===== config.mk =====
export PLATFORM = asap7
export DESIGN_NAME = data_memory_arbiter
export DESIGN_NICKNAME = d
export VERILOG_FILES = /design/src/rtl/data_memory_pkg.sv /design/src/rtl/data_memory_arbiter.sv
export SDC_FILE = /design/constraint.sdc
export NUM_CORES = 1
export LEC_CHECK = 0
export BUFFER_PORTS_ARGS = -buffer_cell BUFx2_ASAP7_75t_R
export CAP_MARGIN = 20
export CORE_ASPECT_RATIO = 0.75
export CORE_UTILIZATION = 42
export CORNER = TC
export CTS_CLUSTER_SIZE = 40
export DETAILED_ROUTE_END_ITERATION = 10
export PLACE_DENSITY = 0.83
export SYNTH_ARGS = -nofsm -noshare
export SYNTH_HDL_FRONTEND = slang
export SYNTH_SLANG_ARGS = --single-unit

===== constraint.sdc =====
# times in ps, capacitances in fF
create_clock -name clock -period 430 [get_ports clock]
set_input_delay 86 -clock clock [delete_from_list [all_inputs] [get_ports clock]]
set_output_delay 86 -clock clock [all_outputs]
set_load 2 [all_outputs]

===== src/rtl/data_memory_pkg.sv =====
// Purpose: shared types and helpers for the data memory arbiter.
// Latency: n/a (types and a pure function only).
// Backpressure: n/a.
package data_memory_pkg;

    localparam int DATA_WIDTH = 32;

    typedef enum logic {
        PORT_CORE = 1'b0,
        PORT_DMA  = 1'b1
    } port_id_t;

    typedef enum logic {
        SLOT_EMPTY = 1'b0,
        SLOT_FULL  = 1'b1
    } slot_state_t;

    // Word 0 is reserved and read-only: stores there are refused like
    // out-of-range accesses.
    function automatic logic access_faults(
        input logic [DATA_WIDTH-1:0] addr,
        input logic                  is_write,
        input logic [DATA_WIDTH-1:0] depth
    );
        return (addr >= depth) || (is_write && (addr == '0));
    endfunction

endpackage


===== src/rtl/data_memory_arbiter.sv =====
// Purpose: arbitrates core and dma requests onto one single-port data memory, core priority with dma starvation guard.
// Latency: request accepted in cycle N, response valid in cycle N+1 from a one-entry registered slot.
// Backpressure: a full slot whose owner is not ready blocks both requesters; drain and refill can share a cycle.
// Ports: core_req_* / dma_req_* valid-ready request ports, core_resp_* / dma_resp_* response handshakes,
//        resp_read_data / resp_error shared response payload, mem_* drive and sample the memory.
module data_memory_arbiter
    import data_memory_pkg::*;
#(
    parameter int DEPTH    = 32,
    parameter int MAX_WAIT = 4
) (
    input  logic                  clock,
    input  logic                  reset,

    input  logic                  core_req_valid,
    output logic                  core_req_ready,
    input  logic                  core_req_write,
    input  logic [DATA_WIDTH-1:0] core_req_address,
    input  logic [DATA_WIDTH-1:0] core_req_write_data,

    input  logic                  dma_req_valid,
    output logic                  dma_req_ready,
    input  logic                  dma_req_write,
    input  logic [DATA_WIDTH-1:0] dma_req_address,
    input  logic [DATA_WIDTH-1:0] dma_req_write_data,

    output logic                  core_resp_valid,
    input  logic                  core_resp_ready,
    output logic                  dma_resp_valid,
    input  logic                  dma_resp_ready,
    output logic [DATA_WIDTH-1:0] resp_read_data,
    output logic                  resp_error,

    output logic [DATA_WIDTH-1:0] mem_address,
    output logic [DATA_WIDTH-1:0] mem_write_data,
    output logic                  mem_write_enable,
    output logic                  mem_read_enable,
    input  logic [DATA_WIDTH-1:0] mem_read_data
);

    localparam int                    WAIT_W   = $clog2(MAX_WAIT + 1);
    localparam logic [WAIT_W-1:0]     WAIT_MAX = WAIT_W'(MAX_WAIT);
    localparam logic [DATA_WIDTH-1:0] DEPTH_W  = DATA_WIDTH'(DEPTH);

    slot_state_t           r_slot_state;
    port_id_t              r_owner;
    logic [WAIT_W-1:0]     r_wait_count;
    logic [DATA_WIDTH-1:0] r_resp_read_data;
    logic                  r_resp_error;

    logic                  w_owner_ready;
    logic                  w_can_accept;
    logic                  w_dma_forced;
    logic                  w_grant_core;
    logic                  w_grant_dma;
    logic                  w_accept;
    port_id_t              w_winner;
    logic                  w_sel_write;
    logic [DATA_WIDTH-1:0] w_sel_address;
    logic [DATA_WIDTH-1:0] w_sel_write_data;
    logic                  w_fault;
    logic                  w_mem_go;

    // Gating with reset keeps ready and memory strobes low while reset is held,
    // so nothing reaches memory once reset asserts mid-transaction.
    assign w_owner_ready = (r_owner == PORT_DMA) ? dma_resp_ready : core_resp_ready;
    assign w_can_accept  = reset && ((r_slot_state == SLOT_EMPTY) || w_owner_ready);

    assign w_dma_forced = dma_req_valid && (r_wait_count == WAIT_MAX);
    assign w_grant_dma  = w_can_accept && dma_req_valid && (w_dma_forced || !core_req_valid);
    assign w_grant_core = w_can_accept && core_req_valid && !w_dma_forced;
    assign w_accept     = w_grant_core || w_grant_dma;
    assign w_winner     = w_grant_dma ? PORT_DMA : PORT_CORE;

    assign w_sel_write      = (w_winner == PORT_DMA) ? dma_req_write      : core_req_write;
    assign w_sel_address    = (w_winner == PORT_DMA) ? dma_req_address    : core_req_address;
    assign w_sel_write_data = (w_winner == PORT_DMA) ? dma_req_write_data : core_req_write_data;

    assign w_fault  = access_faults(w_sel_address, w_sel_write, DEPTH_W);
    assign w_mem_go = w_accept && !w_fault;

    assign core_req_ready = w_grant_core;
    assign dma_req_ready  = w_grant_dma;

    // Faulting accesses leave the whole memory bus idle, not just the enables.
    assign mem_address      = w_mem_go ? w_sel_address : '0;
    assign mem_write_data   = (w_mem_go && w_sel_write) ? w_sel_write_data : '0;
    assign mem_write_enable = w_mem_go && w_sel_write;
    assign mem_read_enable  = w_mem_go && !w_sel_write;

    assign core_resp_valid = (r_slot_state == SLOT_FULL) && (r_owner == PORT_CORE);
    assign dma_resp_valid  = (r_slot_state == SLOT_FULL) && (r_owner == PORT_DMA);
    assign resp_read_data  = r_resp_read_data;
    assign resp_error      = r_resp_error;

    always_ff @(posedge clock or negedge reset) begin
        if (!reset) begin
            r_slot_state     <= SLOT_EMPTY;
            r_owner          <= PORT_CORE;
            r_resp_read_data <= '0;
            r_resp_error     <= 1'b0;
        end else if (w_accept) begin
            r_slot_state     <= SLOT_FULL;
            r_owner          <= w_winner;
            r_resp_read_data <= (w_fault || w_sel_write) ? '0 : mem_read_data;
            r_resp_error     <= w_fault;
        end else if ((r_slot_state == SLOT_FULL) && w_owner_ready) begin
            r_slot_state <= SLOT_EMPTY;
        end
    end

    // Counts consecutive denied dma cycles, including cycles lost to a blocked
    // slot; a dropped request forfeits its accumulated priority.
    always_ff @(posedge clock or negedge reset) begin
        if (!reset) begin
            r_wait_count <= '0;
        end else if (!dma_req_valid || w_grant_dma) begin
            r_wait_count <= '0;
        end else if (r_wait_count != WAIT_MAX) begin
            r_wait_count <= r_wait_count + WAIT_W'(1);
        end
    end

endmodule


# After elaboration in Yosys (flattened, before gate mapping)
# Index checks and enable logic that the tools add are counted.
[classes]
n_eq_ne = 2
bitwise_logic = 2
n_mux = 12
magnitude_cmp = 1
addsub = 1
n_reduce_logical = 27
[ops]
columns = ["cell", "count"]
rows = [
  ["two-way mux 32 bit", 5],
  [">= comparator 32 x 6 -> 1 bit, second input constant", 1],
  ["logical NOT 32 bit", 1],
  ["logical AND 1 bit", 13],
  ["logical OR 1 bit", 6],
  ["two-way mux 3 bit", 2],
  ["logical NOT 1 bit", 5],
  ["two-way mux 1 bit", 5],
  ["nonzero test 2 bit", 2],
  ["adder 3 x 1 -> 3 bit, second input constant", 1],
  ["equality test 3 bit, second input constant", 1],
  ["!= test 3 bit, second input constant", 1],
  ["NOT 1 bit", 2],
]
[word_totals]
word_cells = 50
inputBits = 168
ff_bits = 38

# Depth between registers and ports, before layout
[logic_depth]
depth_word = 14
depth_mapped = 9

# Worst setup path before layout
# Ideal clock, no wire load.
[synth_timing]
kind = "register to output"
startpoint = "reg r_wait_count[0]"
endpoint = "out mem_write_data[10]"
path_slack_ps = 41.4
stages_incl_launch_ff = 10
arrival_time_ps = 302.6
t_required_ps = 344.0
path_buffers = 2
path_cell_list = "DFFASRHQNx1 > AND2x2 > AO32x2 > NAND3x2 > INVx2 > BUFx6f > BUFx6f > AND2x2 > AO21x1 > AND2x4"
[synth_via]
elab_chain_len = 13
elab_cells_between_ends = 19
[synth_lines]
columns = ["element", "line_no", "rtl"]
rows = [
  ["from (decl)", "data_memory_arbiter.sv:47", "logic [WAIT_W-1:0] r_wait_count;"],
  ["from (signal assigned)", "data_memory_arbiter.sv:120", "r_wait_count <= r_wait_count + WAIT_W'(1);"],
  ["equality test 3 bit *", "data_memory_arbiter.sv:69", "assign w_dma_forced = dma_req_valid && (r_wait_count == WAIT_MAX);"],
  ["logical AND 1 bit *", "data_memory_arbiter.sv:69", ""],
  ["branches (longest 10 deep; another with >= comparator 32 x 6 -> 1 bit)", "n/a", ""],
  ["two-way mux 32 bit *", "data_memory_arbiter.sv:87", "assign mem_write_data = (w_mem_go && w_sel_write) ? w_sel_write_data : '0;"],
  ["to (decl)", "data_memory_arbiter.sv:35", "output logic [DATA_WIDTH-1:0] mem_write_data,"],
]
# Every way passes the cells marked *.

# Worst setup path in the final report
[layout_timing]
startpoint = "reg r_owner"
endpoint = "out mem_write_data[24]"
[layout_via]
elab_chain_len = 14
elab_cells_between_ends = 20
[layout_lines]
columns = ["element", "line_no", "rtl"]
rows = [
  ["from (decl)", "data_memory_arbiter.sv:46", "port_id_t r_owner;"],
  ["from (signal assigned)", "data_memory_arbiter.sv:104", "r_owner <= w_winner;"],
  ["two-way mux 1 bit *", "data_memory_arbiter.sv:66", "assign w_owner_ready = (r_owner == PORT_DMA) ? dma_resp_ready : core_resp_ready;"],
  ["logical OR 1 bit *", "data_memory_arbiter.sv:67", "assign w_can_accept = reset && ((r_slot_state == SLOT_EMPTY) || w_owner_ready);"],
  ["logical AND 1 bit *", "data_memory_arbiter.sv:67", ""],
  ["branches (longest 10 deep; another with >= comparator 32 x 6 -> 1 bit)", "n/a", ""],
  ["two-way mux 32 bit *", "data_memory_arbiter.sv:87", ""],
]
# Marks and branches as above.

==> impl_metrics.json <==
{
  "status": "complete, but fails checks",
  "violations": "negative setup slack",
  "final_util": 0.707,
  "grt_first_pass_wirelength_mm": 2.06,
  "cts_tree": "done",
  "grt_overflow": 0,
  "mostFrequentLayoutCells": "BUFx2 (205), AND2x2 (43), INVx1 (39)",
  "antenna_left": 0,
  "worst_pin_slew_ps": 113,
  "num_antenna_cells": 0,
  "yosys-top-cells-area": "DFFASRHQNx1 (34%), AND2x2 (10%), AND2x4 (10%), AO21x1 (7.7%), AO22x2 (6.9%)",
  "synthCells": 324,
  "crit_required_ps": 344,
  "final_hold_viol_count": 0,
  "min_period_ps": 451,
  "dp_slack_ps": 0.631,
  "cp_slowest_cell": "DFFASRHQNx1",
  "start_kind": "flip-flop",
  "synth_area_um2": 42.2,
  "critical_path_class": "flip-flop to output port",
  "power-per-cell-area_nw_per_um2": 3450,
  "path_cells": "OR3x1 -> OA31x2 -> NAND3x2 -> AO32x1 -> AND3x4 -> BUFx12f -> AND2x4 -> BUFx6f",
  "worstSkewPairLatency_ps": 56,
  "row_count": 31,
  "route.detailed.drc": 0,
  "vdd_drop_max_v": 0.00147,
  "yosysSeqAreaShare": 0.342,
  "max_freq_mhz": 2220,
  "totalWireLength_mm": 1.33,
  "coreArea_um2": 96.3,
  "critPathBufInv": 2,
  "slowest_delay_ps": 73,
  "drtIter0Drc": 30,
  "ys_seq_elements": 38,
  "setup_ws_ps": -21.4,
  "yosys.cell_types.count": 32,
  "skew_ps": 4.13,
  "p_leak_nw": 74.3,
  "nets": 787,
  "hp-class": "input port to asynchronous set/reset pin",
  "yosys.area.top_type": "DFFASRHQNx1",
  "gp_congestion": 0.570,
  "cp_max_fo": 11,
  "cts_buffers": 5,
  "cts_hold_buf": 0,
  "initial_core_util": 0.438,
  "cp.arrival_ps": 365,
  "yosysTopAreaCellShare": 0.342,
  "htree_levels": 2,
  "via_per_inst": 6.11,
  "rsz0062_at_grt": "yes",
  "period_share": 1.05,
  "ios": 271,
  "cp-end-kind": "output port",
  "final_common_cell": "BUFx2",
  "vias": 4169,
  "synthFlopType": "DFFASRHQNx1",
  "cts_buffer_depth": 2,
  "dieArea_um2": 145,
  "fp.dieW_um": 13.6,
  "slew_violations": 0,
  "die_y_um": 10.7,
  "slew_headroom": 0.645,
  "drive_above_1_share": 0.624,
  "drv_cap": 0,
  "synthArstFlopShare": 1.00,
  "root_buffer": "BUFx4",
  "dr.pass1.iters": 3,
  "path_delay_family": "simple AND/OR/NAND/NOR gates",
  "area_growth_pct": 61.3,
  "grt_pass1_vias": 4318,
  "clkSinkCount": 38,
  "path_clk_slew_ps": 24,
  "grt_max_degree": 38,
  "yosys_warnings": 1,
  "setup_violations": 38,
  "grtUsageTotal": 0.111,
  "dp_hpwl_mm": 1.10,
  "io_buffers": 243,
  "syn_area_per_cell_um2": 0.130,
  "wire_per_inst_um": 1.95
}
cells by family (layout without fill, tap and decap cells):
group / after synthesis / in the layout / synth area share
AND/OR/NAND/NOR: 117 / 117 / 0.301
buffers and inverters: 86 / 319 / 0.132
AO/OA/AOI/OAI: 80 / 80 / 0.219
flip-flops: 38 / 38 / 0.342
other: 2 / 65 / 0.00207
XOR/XNOR: 1 / 1 / 0.00380
layer usage:
layer	routed length, um	vias to the layer above	GRT usage
M2	410	2035	0.210
M1	-	1577	-
M6	0	0	0
M4	180	168	0.0591
M3	582	389	0.209
M7	0	-	0
M5	157	0	0.0715
report_power, final:
part           internal [mW]  leakage, nW  switching [mW]
Clock                 0.0396         1.24          0.0355
Combinational         0.0495         67.5          0.0441
Sequential            0.0635         5.49         0.00248
worst register-to-register path: cells and delay by family (launching register included):
family                 cells  stage delay (ps)
buffers and inverters      3               91
DFF                        1               73
and+or+nand+nor            3               90
AOI/OAI and AO/OA          2               85
metrics by stage:
stage,TNS (ps),power [mW],cells,hold slack (ps),area [um2]
3_3_place_gp,0,0.152,662,61.7,62.3
2_1_floorplan,0,0.121,387,56.2,44.9
5_1_grt,-1118,0.243,682,21.0,68.0
4_1_cts,-730,0.235,679,21.4,67.2
6_report,-701,0.235,682,21.1,68.0
3_5_place_dp,0,0.153,662,59.5,62.3
synthesized netlist by cell type (3+ instances only):
master and instances:
OR3x1 5, DFFASRHQNx1 38, BUFx2 36, NOR2x1 6, BUFx6f 6, AO21x1 37, AO22x1 12, OR4x1 12
AO22x2 20, AND2x2 49, BUFx3 3, AND2x4 29, INVx1 39, AND4x1 5
worst paths after layout:
path / from / to / slack [ps] / cells past startpoint
worst max-delay path: r_owner / mem_write_data[24] / -21 / 8
min in group clock: mem_read_data[11] / resp_read_data[11] / 48 / 2
worst min register to register: resp_error / resp_error / 57 / 1
max in group asynchronous: reset / resp_read_data[8] / 319 / 2
worst max register to register: r_owner / resp_read_data[30] / 73 / 8
worst min-delay path: reset / r_wait_count[0] / 21 / 1
final cells by class:
type	count	area (um2)
Clock inverter	1	0.0875
Tie cell	65	2.84
Fill cell	479	28.2
Tap cell	62	1.81
Clock buffer	7	0.889
Timing Repair Buffer	270	23.7
Sequential cell	38	14.4
Inverter	41	1.82
Multi-Input combinational cell	198	22.4
state kept, by name, indices dropped and copies added, names as in the netlist:
name            count
resp_read_data     32
r_wait_count        3
r_owner             1
r_slot_state        1
resp_error          1
what timing repair did:
item / CTS / global route
setup buffers: 7 / 3
pin swaps: 11 / 3
gates cloned: 2 / 0
gates resized for setup: 102 / 16
endpoints found under the setup margin: 39 / 38
Power figures use the tool's default switching activity.
